### src/rtl/piso_tx_scheduler_if.sv
// Requester/PISO-control bundle for the PISO transmit scheduler.
// master = byte producers side, slave = the scheduler.
interface piso_tx_scheduler_if #(
    parameter int NUM_REQ = 4,
    parameter int DATA_W  = 8
);
    localparam int ID_W = (NUM_REQ > 1) ? $clog2(NUM_REQ) : 1;

    logic                        enable;
    logic [NUM_REQ-1:0]          req_valid;
    logic [NUM_REQ*DATA_W-1:0]   req_data;
    logic [NUM_REQ-1:0]          req_ready;
    logic                        piso_enable;
    logic                        piso_load;
    logic [DATA_W-1:0]           piso_data;
    logic                        bit_valid;
    logic [ID_W-1:0]             grant_id;
    logic                        busy;
    logic                        frame_done;
    logic                        frame_abort;

    modport master (
        output enable, req_valid, req_data,
        input  req_ready, piso_enable, piso_load, piso_data, bit_valid,
               grant_id, busy, frame_done, frame_abort
    );

    modport slave (
        input  enable, req_valid, req_data,
        output req_ready, piso_enable, piso_load, piso_data, bit_valid,
               grant_id, busy, frame_done, frame_abort
    );
endinterface

### src/rtl/piso_tx_scheduler.sv
// Round-robin scheduler sharing one PISO serializer among NUM_REQ byte
// requesters; all outputs are registered.
module piso_tx_scheduler #(
    parameter int NUM_REQ    = 4,
    parameter int DATA_W     = 8,
    parameter int GAP_CYCLES = 2
) (
    input  logic               clk1,
    input  logic               reset,
    piso_tx_scheduler_if.slave bus
);
    localparam int ID_W  = (NUM_REQ > 1) ? $clog2(NUM_REQ) : 1;
    localparam int CNT_W = (DATA_W > 1) ? $clog2(DATA_W) : 1;

    typedef enum logic [2:0] {
        S_IDLE, S_LOAD, S_SHIFT, S_DRAIN, S_GAP
    } state_t;

    state_t           state;
    logic [ID_W-1:0]  ptr;
    logic [CNT_W-1:0] bit_cnt;
    logic [3:0]       gap_cnt;
    logic             pick_ok;
    logic [ID_W-1:0]  pick_idx;
    logic [ID_W:0]    rr_j;

    // First valid requester at or after ptr, wrapping around.
    always_comb begin
        pick_ok  = 1'b0;
        pick_idx = '0;
        rr_j     = '0;
        for (int k = 0; k < NUM_REQ; k++) begin
            rr_j = {1'b0, ptr} + (ID_W+1)'(k);
            if (rr_j >= (ID_W+1)'(NUM_REQ))
                rr_j = rr_j - (ID_W+1)'(NUM_REQ);
            if (!pick_ok && bus.req_valid[rr_j[ID_W-1:0]]) begin
                pick_ok  = 1'b1;
                pick_idx = rr_j[ID_W-1:0];
            end
        end
    end

    always_ff @(posedge clk1) begin
        if (reset) begin
            state           <= S_IDLE;
            ptr             <= '0;
            bit_cnt         <= '0;
            gap_cnt         <= '0;
            bus.req_ready   <= '0;
            bus.piso_enable <= 1'b0;
            bus.piso_load   <= 1'b0;
            bus.piso_data   <= '0;
            bus.bit_valid   <= 1'b0;
            bus.grant_id    <= '0;
            bus.busy        <= 1'b0;
            bus.frame_done  <= 1'b0;
            bus.frame_abort <= 1'b0;
        end else begin
            bus.req_ready   <= '0;
            bus.frame_done  <= 1'b0;
            bus.frame_abort <= 1'b0;
            // serial_out lags the shift register by one cycle, so does bit_valid
            bus.bit_valid   <= (state == S_SHIFT) && bus.enable;

            if (state == S_LOAD)
                ptr <= (bus.grant_id == ID_W'(NUM_REQ-1)) ? '0 : bus.grant_id + 1'b1;

            if (state != S_IDLE && !bus.enable) begin
                state           <= S_IDLE;
                bus.piso_enable <= 1'b0;
                bus.piso_load   <= 1'b0;
                bus.busy        <= 1'b0;
                bus.frame_abort <= 1'b1;
                bit_cnt         <= '0;
                gap_cnt         <= '0;
            end else begin
                case (state)
                    S_IDLE: begin
                        if (bus.enable && pick_ok) begin
                            state           <= S_LOAD;
                            bus.grant_id    <= pick_idx;
                            bus.piso_data   <= bus.req_data[pick_idx*DATA_W +: DATA_W];
                            bus.req_ready   <= NUM_REQ'(1) << pick_idx;
                            bus.piso_enable <= 1'b1;
                            bus.piso_load   <= 1'b1;
                            bus.busy        <= 1'b1;
                        end
                    end
                    S_LOAD: begin
                        state         <= S_SHIFT;
                        bus.piso_load <= 1'b0;
                        bit_cnt       <= '0;
                    end
                    S_SHIFT: begin
                        if (bit_cnt == CNT_W'(DATA_W-1)) begin
                            state          <= S_DRAIN;
                            bus.frame_done <= 1'b1;
                        end else begin
                            bit_cnt <= bit_cnt + 1'b1;
                        end
                    end
                    S_DRAIN: begin
                        bus.piso_enable <= 1'b0;
                        gap_cnt         <= '0;
                        if (GAP_CYCLES == 0) begin
                            state    <= S_IDLE;
                            bus.busy <= 1'b0;
                        end else begin
                            state <= S_GAP;
                        end
                    end
                    S_GAP: begin
                        if (gap_cnt == 4'(GAP_CYCLES-1)) begin
                            state    <= S_IDLE;
                            bus.busy <= 1'b0;
                        end else begin
                            gap_cnt <= gap_cnt + 1'b1;
                        end
                    end
                    default: state <= S_IDLE;
                endcase
            end
        end
    end
endmodule
### src/flat_wrapper.sv
// flat-port wrapper written by rule: the top's interface ports become plain ports
module piso_tx_scheduler_flat 
#(
    parameter int NUM_REQ    = 4,
    parameter int DATA_W     = 8,
    parameter int GAP_CYCLES = 2
)
  (clk1, reset, bus_enable, bus_req_valid, bus_req_data, bus_req_ready, bus_piso_enable, bus_piso_load, bus_piso_data, bus_bit_valid, bus_grant_id, bus_busy, bus_frame_done, bus_frame_abort);
  piso_tx_scheduler_if #(.NUM_REQ(NUM_REQ), .DATA_W(DATA_W)) bus_i ();
  input  logic clk1;
  input  logic reset;
  input wire logic [$bits(bus_i.enable)-1:0] bus_enable;
  input wire logic [$bits(bus_i.req_valid)-1:0] bus_req_valid;
  input wire logic [$bits(bus_i.req_data)-1:0] bus_req_data;
  output wire logic [$bits(bus_i.req_ready)-1:0] bus_req_ready;
  output wire logic [$bits(bus_i.piso_enable)-1:0] bus_piso_enable;
  output wire logic [$bits(bus_i.piso_load)-1:0] bus_piso_load;
  output wire logic [$bits(bus_i.piso_data)-1:0] bus_piso_data;
  output wire logic [$bits(bus_i.bit_valid)-1:0] bus_bit_valid;
  output wire logic [$bits(bus_i.grant_id)-1:0] bus_grant_id;
  output wire logic [$bits(bus_i.busy)-1:0] bus_busy;
  output wire logic [$bits(bus_i.frame_done)-1:0] bus_frame_done;
  output wire logic [$bits(bus_i.frame_abort)-1:0] bus_frame_abort;
  assign bus_i.enable = bus_enable;
  assign bus_i.req_valid = bus_req_valid;
  assign bus_i.req_data = bus_req_data;
  assign bus_req_ready = bus_i.req_ready;
  assign bus_piso_enable = bus_i.piso_enable;
  assign bus_piso_load = bus_i.piso_load;
  assign bus_piso_data = bus_i.piso_data;
  assign bus_bit_valid = bus_i.bit_valid;
  assign bus_grant_id = bus_i.grant_id;
  assign bus_busy = bus_i.busy;
  assign bus_frame_done = bus_i.frame_done;
  assign bus_frame_abort = bus_i.frame_abort;
  piso_tx_scheduler #(.NUM_REQ(NUM_REQ), .DATA_W(DATA_W), .GAP_CYCLES(GAP_CYCLES)) u_core (.clk1(clk1), .reset(reset), .bus(bus_i));
endmodule
### config.mk
export PLATFORM = asap7
export DESIGN_NAME = piso_tx_scheduler_flat
export DESIGN_NICKNAME = d
export VERILOG_FILES = /design/src/rtl/piso_tx_scheduler_if.sv /design/src/rtl/piso_tx_scheduler.sv /design/src/flat_wrapper.sv
export SDC_FILE = /design/constraint.sdc
export NUM_CORES = 1
export LEC_CHECK = 0
export BUFFER_PORTS_ARGS = -buffer_cell BUFx2_ASAP7_75t_R
export CORE_MARGIN = 1.2
export CORE_UTILIZATION = 56
export CORNER = TC
export CTS_CLUSTER_DIAMETER = 30
export DETAILED_ROUTE_END_ITERATION = 7
export PLACE_DENSITY = 0.83
export SLEW_MARGIN = 20
export SYNTH_ARGS = -nofsm -noshare
export SYNTH_HDL_FRONTEND = slang
export SYNTH_SLANG_ARGS = --single-unit
### constraint.sdc
# times in ps, capacitances in fF
create_clock -name clk1 -period 585 [get_ports clk1]
set_input_delay 0 -clock clk1 [delete_from_list [all_inputs] [get_ports clk1]]
set_output_delay 0 -clock clk1 [all_outputs]
set_load 2 [all_outputs]
### asap7_excerpts/config.mk
# From asap7/config.mk (excerpt)
# The design's config.mk overrides what is set with ?=.
export DONT_USE_CELLS          = *x1p*_ASAP7* *xp*_ASAP7*
export DONT_USE_CELLS          += SDF* ICG*
export IO_PLACER_H             ?= M4
export IO_PLACER_V             ?= M5
export MIN_ROUTING_LAYER       ?= M2
export MIN_CLK_ROUTING_LAYER   ?= M4
export MAX_ROUTING_LAYER       ?= M7
### asap7_excerpts/tech.lef
# From asap7/lef/asap7_tech_1x_201209.lef (excerpt)
LAYER M1
  TYPE ROUTING ;
  DIRECTION VERTICAL ;
  PITCH 0.036 ;
  WIDTH 0.018 ;
END M1
LAYER M2
  TYPE ROUTING ;
  DIRECTION HORIZONTAL ;
  WIDTH 0.018 ;
  PITCH 0.045 0.036 ;
END M2
LAYER M3
  TYPE ROUTING ;
  DIRECTION VERTICAL ;
  PITCH 0.036 ;
  WIDTH 0.018 ;
END M3
LAYER M4
  TYPE ROUTING ;
  DIRECTION HORIZONTAL ;
  PITCH 0.048 ;
  WIDTH 0.024 ;
END M4
LAYER M5
  TYPE ROUTING ;
  DIRECTION VERTICAL ;
  PITCH 0.048 ;
  WIDTH 0.024 ;
END M5
LAYER M6
  TYPE ROUTING ;
  DIRECTION HORIZONTAL ;
  PITCH 0.064 ;
  WIDTH 0.032 ;
END M6
LAYER M7
  TYPE ROUTING ;
  DIRECTION VERTICAL ;
  PITCH 0.064 ;
  WIDTH 0.032 ;
  TYPE ROUTING ;
  DIRECTION VERTICAL ;
END M7
# From asap7/lef/asap7sc7p5t_28_R_1x_220121a.lef (excerpt)
SITE asap7sc7p5t
  CLASS CORE ;
  SIZE 0.054 BY 0.270 ;
END asap7sc7p5t
### asap7_excerpts/setRC.tcl
# From asap7/setRC.tcl (excerpt)
# kohm/um and fF/um, for estimates until the routed wires are extracted.
set_layer_rc -layer M2 -resistance 4.62311E-02 -capacitance 1.84542E-01
set_layer_rc -layer M3 -resistance 3.63251E-02 -capacitance 1.53955E-01
set_layer_rc -layer M4 -resistance 2.03083E-02 -capacitance 1.89434E-01
set_layer_rc -layer M5 -resistance 1.93005E-02 -capacitance 1.71593E-01
set_layer_rc -layer M6 -resistance 1.18619E-02 -capacitance 1.76146E-01
set_layer_rc -layer M7 -resistance 1.25311E-02 -capacitance 1.47030E-01
set_wire_rc -signal -resistance 3.23151E-02 -capacitance 1.73323E-01
set_wire_rc -clock -resistance 5.13971E-02 -capacitance 1.44549E-01
### asap7_excerpts/cells.lib
/* Parts of the Liberty data used for synthesis and timing (excerpt, values as in the source).
   Cells: for some kinds of gate, the type with the most total area after synthesis of run 1. Some
   cells of the worst setup path after synthesis of run 1 are included. Delay tables are given for
   some arcs of that path. Of an arc's conditions, only those that set its delay on the path are
   kept. Further tables are examples, with their first few index points only. All files have the
   units and conditions of the first. Everything else is left out. */
/* asap7/lib/NLDM/asap7sc7p5t_AO_RVT_TT_nldm_211120.lib.gz */
library (asap7sc7p5t_AO_RVT_TT_nldm_211120) {
  delay_model : table_lookup;
  capacitive_load_unit (1,ff);
  leakage_power_unit : "1pW";
  time_unit : "1ps";
  voltage_unit : "1V";
  nom_temperature : 25;
  nom_voltage : 0.7;
  operating_conditions (PVT_0P7V_25C) {
    process : 1;
    temperature : 25;
    voltage : 0.7;
  }
  lu_table_template (delay_template_7x7_x1) {
    variable_1 : input_net_transition;
    variable_2 : total_output_net_capacitance;
  }
  cell (AO22x1_ASAP7_75t_R) {
    area : 0.13122;
    leakage_power () {
      value : 109.675;
    }
    pin (Y) {
      direction : output;
      function : "(A1 * A2) + (B1 * B2)";
      max_capacitance : 46.08;
      timing () {
        related_pin : "A2";
        timing_sense : positive_unate;
        timing_type : combinational;
        when : "(A1 * !B1 * B2)";
        cell_fall (delay_template_7x7_x1) {
          index_1 ("5, 10, 20, 40, 80, 160, 320");
          index_2 ("0.72, 1.44, 2.88, 5.76, 11.52, 23.04, 46.08");
          values ( \
            "24.6323, 27.9206, 33.4818, 43.4016, 62.3193, 99.7358, 174.408", \
            "25.9338, 29.2303, 34.7925, 44.7076, 63.6416, 101.052, 175.727", \
            "28.4602, 31.7514, 37.3044, 47.2242, 66.1503, 103.579, 178.246", \
            "33.1199, 36.4404, 42.009, 51.9791, 70.92, 108.338, 183.011", \
            "40.1289, 43.6502, 49.4464, 59.5802, 78.6168, 116.007, 190.679", \
            "49.9659, 53.7622, 59.8426, 70.2551, 89.4454, 127.023, 201.68", \
            "64.1921, 68.4872, 75.052, 85.9262, 105.266, 142.701, 217.482" \
          );
        }
      }
    }
    pin (A1) {
      direction : input;
      capacitance : 0.373286;
    }
    pin (A2) {
      direction : input;
      capacitance : 0.408576;
    }
    pin (B1) {
      direction : input;
      capacitance : 0.396932;
    }
    pin (B2) {
      direction : input;
      capacitance : 0.423442;
    }
  }
}
/* asap7/lib/NLDM/asap7sc7p5t_INVBUF_RVT_TT_nldm_220122.lib.gz */
library (asap7sc7p5t_INVBUF_RVT_TT_nldm_211120) {
  lu_table_template (delay_template_7x7_x1) {
    variable_1 : input_net_transition;
    variable_2 : total_output_net_capacitance;
  }
  cell (BUFx6f_ASAP7_75t_R) {
    area : 0.1458;
    pin (Y) {
      direction : output;
      function : "A";
      max_capacitance : 184.32;
      timing () {
        related_pin : "A";
        timing_sense : positive_unate;
        timing_type : combinational;
        cell_fall (delay_template_7x7_x1) {
          index_1 ("5, 10, 20, 40, 80, 160, 320");
          index_2 ("2.88, 5.76, 11.52, 23.04, 46.08, 92.16, 184.32");
          values ( \
            "15.8558, 18.1043, 21.8641, 28.5753, 41.4033, 66.7055, 117.228", \
            "17.6858, 19.9362, 23.7036, 30.4251, 43.2495, 68.5685, 119.083", \
            "21.2604, 23.4789, 27.2467, 33.9522, 46.7578, 72.028, 122.543", \
            "27.2737, 29.6023, 33.501, 40.2615, 53.0502, 78.4474, 128.971", \
            "35.5785, 38.1133, 42.1747, 49.1103, 61.9839, 87.2891, 137.748", \
            "46.8189, 49.6562, 54.0969, 61.3466, 74.2953, 99.6163, 150.213", \
            "62.2754, 65.5446, 70.569, 78.3292, 91.6669, 116.761, 167" \
          );
        }
      }
    }
    pin (A) {
      direction : input;
      capacitance : 1.20287;
    }
  }
  cell (INVx1_ASAP7_75t_R) {
    area : 0.04374;
    leakage_power () {
      value : 51.1588;
    }
    pin (Y) {
      direction : output;
      function : "!A";
      max_capacitance : 46.08;
    }
    pin (A) {
      direction : input;
      capacitance : 0.619928;
    }
  }
}
/* asap7/lib/NLDM/asap7sc7p5t_OA_RVT_TT_nldm_211120.lib.gz */
library (asap7sc7p5t_OA_RVT_TT_nldm_211120) {
  cell (OA211x2_ASAP7_75t_R) {
    area : 0.11664;
    leakage_power () {
      value : 158.446;
    }
    pin (Y) {
      direction : output;
      function : "(A1 * B * C) + (A2 * B * C)";
      max_capacitance : 92.16;
    }
    pin (A1) {
      direction : input;
      capacitance : 0.488092;
    }
    pin (A2) {
      direction : input;
      capacitance : 0.516908;
    }
    pin (B) {
      direction : input;
      capacitance : 0.393812;
    }
    pin (C) {
      direction : input;
      capacitance : 0.404454;
    }
  }
}
/* asap7/lib/NLDM/asap7sc7p5t_SEQ_RVT_TT_nldm_220123.lib */
library (asap7sc7p5t_SEQ_RVT_TT_nldm_220123) {
  lu_table_template (delay_template_7x7) {
    variable_1 : input_net_transition;
    variable_2 : total_output_net_capacitance;
  }
  power_lut_template (passive_power_template_7x1) {
    variable_1 : input_transition_time;
  }
  cell (DFFHQNx1_ASAP7_75t_R) {
    area : 0.2916;
    leakage_power () {
      value : 229.737;
    }
    pin (QN) {
      direction : output;
      function : "IQN";
      max_capacitance : 46.08;
      timing () {
        related_pin : "CLK";
        timing_sense : non_unate;
        timing_type : rising_edge;
        cell_fall (delay_template_7x7) {
          index_1 ("5, 10, 20, 40, 80, 160, 320");
          index_2 ("0.72, 1.44, 2.88, 5.76, 11.52, 23.04, 46.08");
          values ( \
            "45.3965, 50.6291, 58.9449, 71.3712, 92.0028, 130.155, 205.035", \
            "47.1353, 52.3665, 60.6831, 73.1098, 93.7363, 131.906, 206.78", \
            "50.4067, 55.6394, 63.9543, 76.3841, 97.0178, 135.181, 210.049", \
            "56.0443, 61.2689, 69.5821, 82.014, 102.663, 140.816, 215.688", \
            "63.7522, 69.0054, 77.3232, 89.7627, 110.403, 148.556, 223.446", \
            "74.2208, 79.4393, 87.7537, 100.194, 120.85, 159.017, 233.905", \
            "88.24, 93.4425, 101.744, 114.199, 134.848, 173.039, 247.907" \
          );
        }
      }
    }
    pin (CLK) {
      direction : input;
      capacitance : 0.474736;
      internal_power () {
        when : "(!D * !QN)";
        fall_power (passive_power_template_7x1) {
          index_1 ("5, 10");
          values ( \
            "0.573837, 0.570405" \
          );
        }
      }
    }
    pin (D) {
      direction : input;
      capacitance : 0.558822;
    }
    ff (IQN,IQNN) {
      clocked_on : "CLK";
      next_state : "!D";
    }
  }
}
/* asap7/lib/NLDM/asap7sc7p5t_SIMPLE_RVT_TT_nldm_211120.lib.gz */
library (asap7sc7p5t_SIMPLE_RVT_TT_nldm_211120) {
  power_lut_template (power_template_7x7_x1) {
    variable_1 : input_transition_time;
    variable_2 : total_output_net_capacitance;
  }
  cell (AND2x2_ASAP7_75t_R) {
    area : 0.08748;
    leakage_power () {
      value : 149.786;
    }
    pin (Y) {
      direction : output;
      function : "(A * B)";
      max_capacitance : 92.16;
      internal_power () {
        related_pin : "B";
        rise_power (power_template_7x7_x1) {
          index_1 ("5, 10, 20");
          index_2 ("1.44, 2.88, 5.76");
          values ( \
            "0.175097, 0.183024, 0.191141", \
            "0.171715, 0.179555, 0.187858", \
            "0.165623, 0.170173, 0.177414" \
          );
        }
      }
    }
    pin (A) {
      direction : input;
      capacitance : 0.483326;
    }
    pin (B) {
      direction : input;
      capacitance : 0.526322;
    }
  }
}
* Word-level counts from Yosys, hierarchy flattened
Index checks and enable logic that the tools add are counted.
** Storage, ports and cells
- Register bits :: 32
- Input bits :: 39
- Output and inout port bits :: 20
- Word-level logic and storage cells :: 112
** Operators by class
- Add/sub/neg operators :: 10
- Order comparisons :: 8
- Equal/unequal tests :: 12
- Shift operators :: 2
- Mux-type cells :: 36
- Bitwise operators :: 4
- Reductions and logical operators :: 27
** Operators with widths (count)
- 32-bit by 6-bit indexed part select with 8-bit output :: 1
- 2-bit two-way mux :: 9
- 3-bit one-hot mux with 5 select lines :: 1
- 2-bit by 3-bit < comparator with 1-bit output (second input constant) :: 4
- 1-bit two-way mux :: 12
- 3-bit two-way mux :: 4
- 2-bit nonzero test :: 5
- 3-bit >= comparator (second input constant) :: 3
- 3-bit AND reduction :: 3
- 1-bit binary-select mux with 2-bit select :: 4
- 4-bit one-hot mux with 2 select lines :: 1
- 2-bit AND reduction :: 4
- 2-bit by 1-bit subtractor with 2-bit output (second input constant) :: 4
- 2-bit by 2-bit adder with 3-bit output (second input constant) :: 2
- 3-bit by 2-bit equality test with 1-bit output (second input constant) :: 2
- 3-bit equality test (second input constant) :: 2
- 1-bit logical AND :: 6
- 2-bit != test (second input constant) :: 3
- 1-bit one-hot mux with 2 select lines :: 3
- 3-bit one-hot mux with 2 select lines :: 1
- 4-bit by 1-bit adder with 4-bit output (second input constant) :: 1
- 4-bit by 1-bit equality test with 1-bit output (second input constant) :: 1
- 1-bit zero test :: 4
- 4-bit two-way mux :: 1
- other kinds (14) :: 18

* Longest topological paths before layout
Gate-level depths: netlist of run 1.
- Depth in word-level cells :: 17
- Mapped depth :: 7
- Depth with buffers taken out :: 5

* Worst setup path before layout of run 1
OpenSTA, ideal clock, no wires.
- Path kind :: register -> register
- Start point :: reg u_core.ptr[1]
- End point :: reg, netlist name u_core.bus.piso_data[1]
- Data arrival time :: 247.2 ps
- Slack :: 331.1 ps
- Cell stages (with the launch flop) :: 7
- Path buffers :: 1
- Clock period less this slack :: 253.9 ps
- Path through :: DFFHQNx1 AND2x2 AO21x1 AO221x2 BUFx6f AO22x1 AO222x2
** Between the ends
- Cells in the longest elaborated chain, start to end :: 16
- Elaborated cells on any way between the ends :: 40
** Ends and longest elaborated chain
- from (decl) :: RTL line piso_tx_scheduler.sv:20 : logic [ID_W-1:0] ptr;
- from (signal assigned) :: RTL line piso_tx_scheduler.sv:66 : ptr <= (bus.grant_id == ID_W'(NUM_REQ-1)) ? '0 : bus.grant_id + 1'b1;
- parallel branches: the longest is 16 deep, another holds 2-bit by 1-bit adder with 3-bit output
Several ways; the timed one is not identified. The select of a mux whose other input is x is not followed.
A chain may end at the register's enable or synchronous reset.

* Worst setup path after layout of run 1
- Start point :: reg u_core.state[2]
- End point :: reg, netlist name u_core.bus.piso_data[0]
** Between the ends
- Cells in the longest elaborated chain, start to end :: 4
- Elaborated cells on any way between the ends :: 5
** Ends and longest elaborated chain
- from (decl) :: RTL line piso_tx_scheduler.sv:19 : state_t state;
- from (signal assigned) :: RTL line piso_tx_scheduler.sv:45 : state <= S_IDLE;
- from (signal assigned) :: RTL line piso_tx_scheduler.sv:69 : state <= S_IDLE;
- from (signal assigned) :: RTL line piso_tx_scheduler.sv:80 : state <= S_LOAD;
- 3-bit nonzero test :: RTL line piso_tx_scheduler.sv:68 : if (state != S_IDLE && !bus.enable) begin
- 1-bit logical AND :: RTL line piso_tx_scheduler.sv:68
- 1-bit NOT (no line)
- 3-bit AND reduction (no line) *
Mark *: on every way between the ends. The rest lies on a longest branch, timed or not.

* Cells and area after synthesis of run 1, for the excerpt's cell types
** Instances and area
- DFFHQNx1 :: count 32, total area 9.331 sq um
- AND2x2 :: count 26, total area 2.274 sq um
- AO22x1 :: count 15, total area 1.968 sq um
- INVx1 :: count 35, total area 1.531 sq um
- OA211x2 :: count 7, total area 0.816 sq um
- BUFx6f :: count 1, total area 0.146 sq um
- types not in the excerpt (24) :: count 78, total area 8.486 sq um
- all cells :: count 194, total area 24.553 sq um

* Worst setup path after synthesis of run 1, arc by arc
OpenSTA, ideal clock, no wires.
** Launch
- Path kind :: register -> register
- Launch clock arrival :: 0.0 ps
** Arcs
- DFFHQNx1 :: timing arc CLK->QN, edges rise->fall, slew at the input 0.0 ps, output load 3.67 fF, arc delay 60.6 ps
- AND2x2 :: timing arc A->Y, edges fall->fall, slew at the input 39.9 ps, output load 0.57 fF, arc delay 30.1 ps
- AO21x1 :: timing arc B->Y, edges fall->fall, slew at the input 8.2 ps, output load 1.49 fF, arc delay 24.9 ps
- AO221x2 :: timing arc B1->Y, edges fall->fall, slew at the input 15.0 ps, output load 4.47 fF, arc delay 43.9 ps
- BUFx6f :: timing arc A->Y, edges fall->fall, slew at the input 25.0 ps, output load 4.50 fF, arc delay 24.0 ps
- AO22x1 :: timing arc A2->Y, edges fall->fall, slew at the input 10.2 ps, output load 0.59 fF, arc delay 25.4 ps
- AO222x2 :: timing arc C1->Y, edges fall->fall, slew at the input 10.5 ps, output load 0.56 fF, arc delay 38.3 ps
** End of the path
- Data arrival time :: 247.2 ps
- Required time :: 578.2 ps
- Slack :: 331.1 ps

==> results.yml, run 1 <==
setup_path:
  cp_max_fo: 10
  slowest_delay_ps: 89
  worst_path_max_delay_cell: "DFFHQNx1"
  rr_worst_depth: 6
  worst-r2r-setup-slack_ps: 292
  path_cells: "AND3x1 -> AND3x2 -> AND2x4 -> AND2x2 -> AO222x2 -> BUFx2"
  worstPathRequired_ps: 625
  cp_data_arrival_time_ps: 333
  reg2reg_from: "u_core.state[2]$_SDFFE_PP0P_"
  rr_endpoint: "u_core.bus.piso_data[0]$_SDFFE_PP0P_"
  start_kind: "register"
  worst_setup_path_end_kind: "register"
  critical_path_class: "register to register"
timing:
  fin_ws_ps: 292.1
  hold_viol_final: 0
  layout_min_cycle_time_ps: 292.9
  fin_skew_ps: 4.360
  max_freq_ghz: 3.414
  worst_pin_slew_ps: 123.6
  tns_ps: 0
  slew_viol_final: 0
  fin_crit_sh_pct: 50.07
  rsz0062_at_grt: "false"
  slew_headroom_pct: 61.39
  setup_viol: 0
finish:
  layout.nets: 314
  final_util_pct: 78.51
  drive_above_1_share_pct: 51.81
  antennaDiodeCount: 0
  area_growth_pct: 29.75
  final_cells: 322
  layout_commonest_cell: "BUFx2"
  fin_area_um2: 31.86
  final_cell_mix: "BUFx2, INVx1, DFFHQNx1, AND2x2, AO22x1"
cts:
  cts_made_buffers: 5
  cts.clk_slew.worst_paths_ps: 31
  cts_sinks: 32
  clk_latency_ps: 51
  htree_levels: 2
  clk_path_buf_depth: 2
  root_buffer: "BUFx2"
  cts_tree: "done"
detailed_routing:
  wl_per_cell_um: 1.661
  drt_wl_total_um: 535
  drt-m2-wl_um: 185
  ant_nets: 0
  drt_iter0_drc: 43
  dr.pass1.iters: 2
  wl_m3_um: 248
  post-route-drc-count: 0
  vias_per_cell: 6.565
  m4WireLength_um: 48
  vias: 2114
placement:
  io_buffers: 58
  gp_congestion: 0.5162
  place_area_um2: 29.51
  dp_slack_ps: 313.2
  hpwl_um: 396.6
  dp.cells: 291
logic_synthesis:
  synth_nets: 233
  syn_inst: 194
  synth_comb_area_leader: "compound AO/OA/AOI/OAI gates"
  yosysUniqueCellTypes: 30
  synth-seq-cells: 32
  syn_area_um2: 24.55
  synth_compound_area_share_pct: 27.79
  yosys.area_share.adder_pct: 0
  syn_avg_cell_area_um2: 0.1266
  synth-simple-area-share_pct: 23.52
  yosys_warnings: 1
  synthXorXnorAreaFrac_pct: 1.960
  synth_seq_area_share_pct: 38.00
power:
  peakVddDrop_mv: 2.761
  p_sw_uw: 86.47
  p_sw_share_pct: 34.98
  p_leak_uw: 0.02758
  internal_power_uw: 160.7
  power_density_nw_per_um2: 7760
  seq_power_share_pct: 40.4
  pwr-share-comb_pct: 44.2
  p_clk_share_pct: 15.4
hold_path:
  hold_depth: 4
  min-delay-start: "bus_req_valid[2]"
  hold_path.class: "primary input to register"
  holdPathEnd: "u_core.bus.req_ready[1]$_SDFF_PP0_"
floorplan:
  rows: 23
  io-pin-count: 59
  start_util_pct: 60.51
  die_y_um: 9.021
  die_x_um: 9.021
  die-area_um2: 81.38
  core_area_um2: 40.58
grt:
  grt_first_pass_wirelength_um: 864
  grt-ovfl-total: 0
  grt_usage_pct: 8.521
  grt_pass1_vias: 2022
  grt_max_degree: 20
job:
  drv_cap: 0
run_status:
  status: "finished clean"
power by group through the flow:
stage	logic, uW	clock network, uW	registers, uW
detailed placement	102	0	103
CTS	109	38.0	99.8
global route	115	40.3	101
finish	109	38.2	99.9
floorplan	86.3	0	99.6
global placement	102	0	103
synthesized netlist by cell type (all sizes together):
library cell | instances | area (um^2)
AND2 | 27 | 2.420
AND3 | 10 | 0.8894
AND4 | 6 | 0.6124
AO21 | 10 | 0.8748
AO22 | 16 | 2.114
AO221 | 1 | 0.1604
AO222 | 8 | 1.400
AO32 | 2 | 0.2333
AOI211 | 1 | 0.1750
AOI22 | 1 | 0.1458
BUF | 7 | 0.6124
DFFHQN | 32 | 9.331
INV | 35 | 1.531
NAND2 | 7 | 0.6124
NOR2 | 2 | 0.1750
NOR3 | 1 | 0.1604
OA21 | 4 | 0.4082
OA211 | 7 | 0.8165
OAI21 | 3 | 0.3499
OAI22 | 1 | 0.1458
OR2 | 2 | 0.1750
OR3 | 6 | 0.5249
OR4 | 2 | 0.2041
XNOR2 | 1 | 0.1604
XOR2 | 2 | 0.3208
cell type report:
cell class                 instances  area [um^2]
clock buffer                       7       0.5978
clock inverter                     1      0.07290
fill                             219        8.719
inverter                          35        1.531
multi-input combinational        120        13.08
sequential                        32        9.331
tap                               46        1.341
timing repair buffer              81        5.905
worst max path at each step:
stage / from / to / slack (ps) / depth (start not counted)
final: u_core.state[2]$_SDFFE_PP0P_ / u_core.bus.piso_data[0]$_SDFFE_PP0P_ / 292 / 6
after detailed placement: u_core.state[2]$_SDFFE_PP0P_ / u_core.bus.piso_data[4]$_SDFFE_PP0P_ / 313 / 5
after global routing: u_core.state[2]$_SDFFE_PP0P_ / u_core.bus.piso_data[0]$_SDFFE_PP0P_ / 283 / 6
after CTS: u_core.state[2]$_SDFFE_PP0P_ / u_core.bus.piso_data[0]$_SDFFE_PP0P_ / 296 / 6
after floorplan: u_core.ptr[1]$_SDFFE_PP0P_ / u_core.bus.piso_data[1]$_SDFFE_PP0P_ / 331 / 6
after global placement: u_core.state[2]$_SDFFE_PP0P_ / u_core.bus.piso_data[4]$_SDFFE_PP0P_ / 316 / 5
flip-flops by register name, indices dropped and copies added, names as in the netlist:
signal                  flops
u_core.bus.bit_valid        1
u_core.state                3
u_core.bus.req_ready        4
u_core.bus.busy             1
u_core.bus.frame_abort      1
u_core.bit_cnt              3
u_core.gap_cnt              4
u_core.ptr                  2
u_core.bus.grant_id         2
u_core.bus.piso_data        8
u_core.bus.frame_done       1
u_core.bus.piso_load        1
u_core.bus.piso_enable      1
critical path, delay by kind of cell, from the launching register on:
kind,cells,cell delay [ps]
and+or+nand+nor,4,141
buffers and inverters,1,18
AOI/OAI and AO/OA,1,32
DFF,1,89
repair_timing:
action | CTS | global route
hold buffers | 23 | 0
endpoints found under the setup margin | 0 | 0
endpoints found under the hold margin | 13 | 0
setup buffers | 0 | 0
gates resized for setup | 0 | 0
routing by layer:
metal	track usage [%]	part of all wire (%)	vias to the layer above
M6	0	0	0
M4	3.106	9.0	54
M1	-	-	844
M3	16.04	46	147
M5	5.822	9.7	0
M2	17.08	35	1069
M7	0	0	-
kinds of logic after synthesis:
logic type,Yosys count
and+or+nand+nor,63
AOI/OAI and AO/OA,54
buffers and inverters,42
DFF,32
xor gates and xnor gates,3
through the flow:
step                hold slack, ps  power (uW)
finish                       2.610       247.2
global route                 1.253       256.4
CTS                         0.9364       246.6
detailed placement           28.12       204.8
global placement             27.90       204.3
floorplan                    3.667       185.9
(Power assumes the default switching activity.)
==> run 2: changes to the inputs <==
--- a/config.mk
+++ b/config.mk
@@ -7,11 +7,11 @@
 export LEC_CHECK = 0
 export BUFFER_PORTS_ARGS = -buffer_cell BUFx2_ASAP7_75t_R
 export CORE_MARGIN = 1.2
-export CORE_UTILIZATION = 56
+export CORE_UTILIZATION = 52
 export CORNER = TC
 export CTS_CLUSTER_DIAMETER = 30
 export DETAILED_ROUTE_END_ITERATION = 7
-export PLACE_DENSITY = 0.83
+export PLACE_DENSITY = 0.78
 export SLEW_MARGIN = 20
 export SYNTH_ARGS = -nofsm -noshare
 export SYNTH_HDL_FRONTEND = slang
==> constraint.sdc (replaced) <==
# times in ps, capacitances in fF
create_clock -name clk1 -period 271 [get_ports clk1]
set_input_delay 0 -clock clk1 [delete_from_list [all_inputs] [get_ports clk1]]
set_output_delay 0 -clock clk1 [all_outputs]
set_load 2 [all_outputs]
==> results.yml, run 2 (synthesis results as in run 1) <==
run_status:
  status: "finished clean"
setup_path:
  critical_path_class: "register to register"
  worstPathRequired_ps: 318
  reg2reg_from: "u_core.ptr[1]$_SDFFE_PP0P_"
  worst_setup_path_end_kind: "register"
  crit_start: "u_core.ptr[1]$_SDFFE_PP0P_"
  cp_max_fo: 8
  rr_endpoint: "u_core.bus.piso_data[6]$_SDFFE_PP0P_"
  start_kind: "register"
  cp_data_arrival_time_ps: 309
  rr_worst_depth: 5
  worst-r2r-setup-slack_ps: 9
power:
  p_leak_uw: 0.02872
  seq_power_share_pct: 38.1
  peakVddDrop_mv: 3.321
  p_clk_share_pct: 15.0
  pwr-share-comb_pct: 46.9
  p_sw_uw: 191.8
  internal_power_uw: 356.6
  p_sw_share_pct: 34.97
  power_density_nw_per_um2: 16720
finish:
  area_growth_pct: 33.61
  num-fill-cells: 218
  top_regs: "u_core.bus.piso_data (8), u_core.bus.req_ready (4), u_core.gap_cnt (4)"
  top_register: "u_core.bus.piso_data"
  antennaDiodeCount: 0
  largest_register_ffs: 8
  layout_commonest_cell: "BUFx2"
  final_cell_mix: "BUFx2, INVx1, DFFHQNx1, AND2x2, AO22x1"
  drive_above_1_share_pct: 52.82
  layout.nets: 322
timing:
  rsz0062_at_grt: "false"
  setup_viol: 0
  whs_ps: 4.117
  slew_headroom_pct: 78.91
  tns_ps: 0
  fin_crit_sh_pct: 96.57
  fin_skew_ps: 5.106
  hold_viol_final: 0
  slew_viol_final: 0
  worst_pin_slew_ps: 67.50
  layout_min_cycle_time_ps: 261.7
  max_freq_ghz: 3.821
detailed_routing:
  m4WireLength_um: 70
  drt_wl_total_um: 591
  wl_m3_um: 257
  vias: 2202
  drt_iter0_drc: 57
  post-route-drc-count: 0
  ant_nets: 0
  dr.pass1.iters: 2
  drt-m2-wl_um: 213
  top_layer: "M5"
  vias_per_cell: 6.633
  wl_per_cell_um: 1.780
job:
  drv_cap: 0
cts:
  cts_made_buffers: 5
  ctsResizeCount: 0
  cts_tree: "done"
  cts_sinks: 32
  htree_levels: 2
  cts.clk_slew.worst_paths_ps: 31
  root_buffer: "BUFx2"
  clk_path_buf_depth: 2
  clk_latency_ps: 52
floorplan:
  rows: 24
  io-pin-count: 59
  die-area_um2: 85.95
  core_area_um2: 44.09
  start_util_pct: 55.69
  die_y_um: 9.271
  die_x_um: 9.271
hold_path:
  min-delay-start: "reset"
  hold_path.class: "primary input to register"
  hold_depth: 5
  holdPathEnd: "u_core.bus.frame_abort$_SDFF_PP0_"
placement:
  gp_congestion: 0.5186
  io_buffers: 58
  hpwl_um: 414.3
grt:
  grt-ovfl-total: 0
  grt_max_degree: 20
  grt_pass1_vias: 1967
  grt_first_pass_wirelength_um: 888
  grt_usage_pct: 8.005
run 2: area by class of cell:
type | instances | area [um^2] | share of cell area, %
Multi-Input combinational cell | 121 | 13.22 | 40.31
Sequential cell | 32 | 9.331 | 28.44
Timing Repair Buffer | 88 | 6.648 | 20.27
Inverter | 35 | 1.531 | 4.667
Tap cell | 48 | 1.400 | 4.267
Clock buffer | 7 | 0.5978 | 1.822
Clock inverter | 1 | 0.07290 | 0.2222
run 2: critical path, cell delays in order (launching register included):
cell and delay, ps:
DFFHQNx1 73, AND2x2 32, AO21x1 29, AO221x1 49
AO22x1 34, AO222x2 39
run 2: how the worst max path moves through the flow:
stage / endpoint / slack [ps] / depth (start not counted)
floorplan: u_core.bus.piso_data[1]$_SDFFE_PP0P_ / 17 / 6
finish: u_core.bus.piso_data[6]$_SDFFE_PP0P_ / 9 / 5
global route: u_core.bus.piso_data[0]$_SDFFE_PP0P_ / 4 / 5
global placement: u_core.bus.piso_data[5]$_SDFFE_PP0P_ / 17 / 5
CTS: u_core.bus.piso_data[4]$_SDFFE_PP0P_ / 6 / 5
detailed placement: u_core.bus.piso_data[4]$_SDFFE_PP0P_ / 13 / 5
run 2: per-layer routing:
layer | vias to the layer above | GRT usage (%)
M5 | 0 | 4.971
M4 | 46 | 3.049
M3 | 178 | 13.96
M1 | 864 | -
M2 | 1114 | 17.46
M6 | 0 | 0
M7 | - | 0
run 2: power by group through the flow:
stage | Combinational, uW | Clock, uW | Sequential (uW)
2_1_floorplan | 186 | 0 | 215
5_1_grt | 270 | 86.8 | 211
6_report | 257 | 82.3 | 209
3_5_place_dp | 240 | 0 | 215
4_1_cts | 247 | 82.6 | 209
3_3_place_gp | 238 | 0 | 215
run 2: stage by stage:
step | utilization, % | total power (uW) | setup slack (ps) | instances | instance area (um^2)
2_1_floorplan | - | 401.3 | 17.05 | 194 | 24.55
3_3_place_gp | 68.39 | 453.4 | 17.10 | 299 | 30.15
3_5_place_dp | 68.39 | 455.2 | 12.60 | 299 | 30.15
4_1_cts | 73.55 | 537.6 | 5.628 | 329 | 32.43
5_1_grt | 74.40 | 567.2 | 3.675 | 332 | 32.81
6_report | 74.40 | 548.4 | 9.291 | 332 | 32.81
run 2: repair_timing:
action,4_1_cts,5_1_grt
setup endpoints to repair,0,4
hold buffers,22,0
endpoints found under the hold margin,13,0
setup buffers,0,2
==> run 3: changes to the inputs <==
--- a/config.mk
+++ b/config.mk
@@ -9,9 +9,10 @@
 export CORE_MARGIN = 1.2
 export CORE_UTILIZATION = 52
 export CORNER = TC
-export CTS_CLUSTER_DIAMETER = 30
+export CTS_CLUSTER_DIAMETER = 20
 export DETAILED_ROUTE_END_ITERATION = 7
 export PLACE_DENSITY = 0.78
+export REMOVE_ABC_BUFFERS = 1
 export SLEW_MARGIN = 20
 export SYNTH_ARGS = -nofsm -noshare
 export SYNTH_HDL_FRONTEND = slang
==> constraint.sdc (replaced) <==
# times in ps, capacitances in fF
create_clock -name clk1 -period 256 [get_ports clk1]
set_input_delay 0 -clock clk1 [delete_from_list [all_inputs] [get_ports clk1]]
set_output_delay 0 -clock clk1 [all_outputs]
set_load 2 [all_outputs]
==> results.yml, run 3 (synthesis results as in run 1) <==
run_status:
  status: "finished clean"
finish:
  antennaDiodeCount: 0
  layout_commonest_cell: "BUFx2"
  final_util_pct: 76.22
  area_growth_pct: 36.87
  top_regs: "u_core.bus.piso_data (8), u_core.bus.req_ready (4), u_core.gap_cnt (4)"
  final_cell_mix: "BUFx2, INVx1, DFFHQNx1, AND2x2, AO22x1"
  drive_above_1_share_pct: 53.47
  fin_area_um2: 33.61
  multi_input_area_um2: 13.38
  num-fill-cells: 233
  largest_register_ffs: 8
  final_cells: 336
  layout.nets: 326
  seq_area_um2: 9.331
  top_register: "u_core.bus.piso_data"
timing:
  setup_viol: 0
  rsz0062_at_grt: "false"
  layout_min_cycle_time_ps: 249.6
  worst_pin_slew_ps: 72.18
  tns_ps: 0
  max_freq_ghz: 4.006
  fin_ws_ps: 6.355
  fin_crit_sh_pct: 97.52
  fin_skew_ps: 5.687
  slew_viol_final: 0
  hold_viol_final: 0
  slew_headroom_pct: 77.44
placement:
  place_area_um2: 30.18
  io_buffers: 58
  hpwl_um: 395.2
  gp_congestion: 0.5451
  dp.cells: 300
  dp_slack_ps: 7.856
setup_path:
  reg2reg_from: "u_core.ptr[1]$_SDFFE_PP0P_"
  worst_setup_path_end_kind: "register"
  start_kind: "register"
  worstPathRequired_ps: 304
  critical_path_class: "register to register"
  cp_data_arrival_time_ps: 297
  crit_start: "u_core.ptr[1]$_SDFFE_PP0P_"
  cp_max_fo: 8
cts:
  cts.clk_slew.worst_paths_ps: 35
  clk_path_buf_depth: 2
  cts_sinks: 32
  clk_latency_ps: 52
  cts_tree: "done"
  cts_made_buffers: 5
  root_buffer: "BUFx2"
  htree_levels: 2
hold_path:
  hold_path.class: "primary input to register"
  min-delay-start: "reset"
grt:
  grt_max_degree: 20
  grt_pass1_vias: 2090
  grt-ovfl-total: 0
  grt_first_pass_wirelength_um: 869
  grt_usage_pct: 7.640
power:
  power_density_nw_per_um2: 18750
  p_leak_uw: 0.02999
  peakVddDrop_mv: 4.626
detailed_routing:
  ant_nets: 0
  drt_iter0_drc: 48
  post-route-drc-count: 0
  drt_wl_total_um: 560
  m4WireLength_um: 44
  drt-m2-wl_um: 200
  dr.pass1.iters: 4
  vias_per_cell: 6.402
  wl_per_cell_um: 1.667
  wl_m3_um: 268
  vias: 2151
floorplan:
  io-pin-count: 59
  core_area_um2: 44.09
  rows: 24
  die_y_um: 9.271
  die-area_um2: 85.95
  die_x_um: 9.271
  start_util_pct: 55.69
job:
  drv_cap: 0
-- run 3: cell count changes in the layout (fill, tap and decap cells not counted) --
cell	delta
AO221x2	+1
BUFx10	+1
BUFx2	+2
BUFx24	+1
BUFx3	+1
BUFx4f	-2
-- run 3: per-layer routing --
layer	vias to the layer above	track usage (%)	share of wire, %
M7	-	0	0
M6	0	0	0
M5	0	4.825	8.4
M4	45	2.767	7.9
M3	128	15.03	48
M2	1102	14.75	36
M1	876	-	-
-- run 3: worst max-delay path, cell delays in order, from the launching register on --
cell	delay [ps]
DFFHQNx1	67
AND2x2	28
AO21x1	31
AO221x2	48
AO22x1	31
AO222x2	39
-- run 3: path summary, 6_finish.rpt --
check	slack, ps	cells past startpoint	to
max	6	5	u_core.bus.piso_data[5]$_SDFFE_PP0P_
min	1	4	u_core.bus.bit_valid$_SDFF_PP0_
max reg2reg	6	5	u_core.bus.piso_data[5]$_SDFFE_PP0P_
min reg2reg	73	2	u_core.bus.piso_data[7]$_SDFFE_PP0P_
-- run 3: where the power goes --
| group | internal (uW) | total (uW) | switching [uW] | leakage [uW] |
|---|---|---|---|---|
| sequential | 203 | 221 | 17.8 | 0.00710 |
| combinational | 144 | 278 | 135 | 0.0214 |
| clock | 76.4 | 131 | 54.3 | 0.00144 |
-- run 3: per-stage QoR --
step                hold slack, ps  power, uW
global placement             28.98      481.1
global route                0.5910      650.5
floorplan                    3.667      414.1
detailed placement           29.11      483.9
CTS                          1.494      615.9
finish                       1.164      630.2
-- run 3: what timing repair did --
item                       4_1_cts  5_1_grt
resized for setup                0        6
hold endpoints to repair        13        0
hold buffers                    24        0
setup buffers                    0        2
setup endpoints to repair        0        8
-- run 3: cell type report --
class / instances / area share, %
clock buffers: 7 / 2.993
clock inverters: 1 / 0.2169
inverters: 35 / 4.555
multi-input cells: 122 / 39.83
flip-flops and latches: 32 / 27.77
well taps: 48 / 4.165
repair buffers: 91 / 20.48
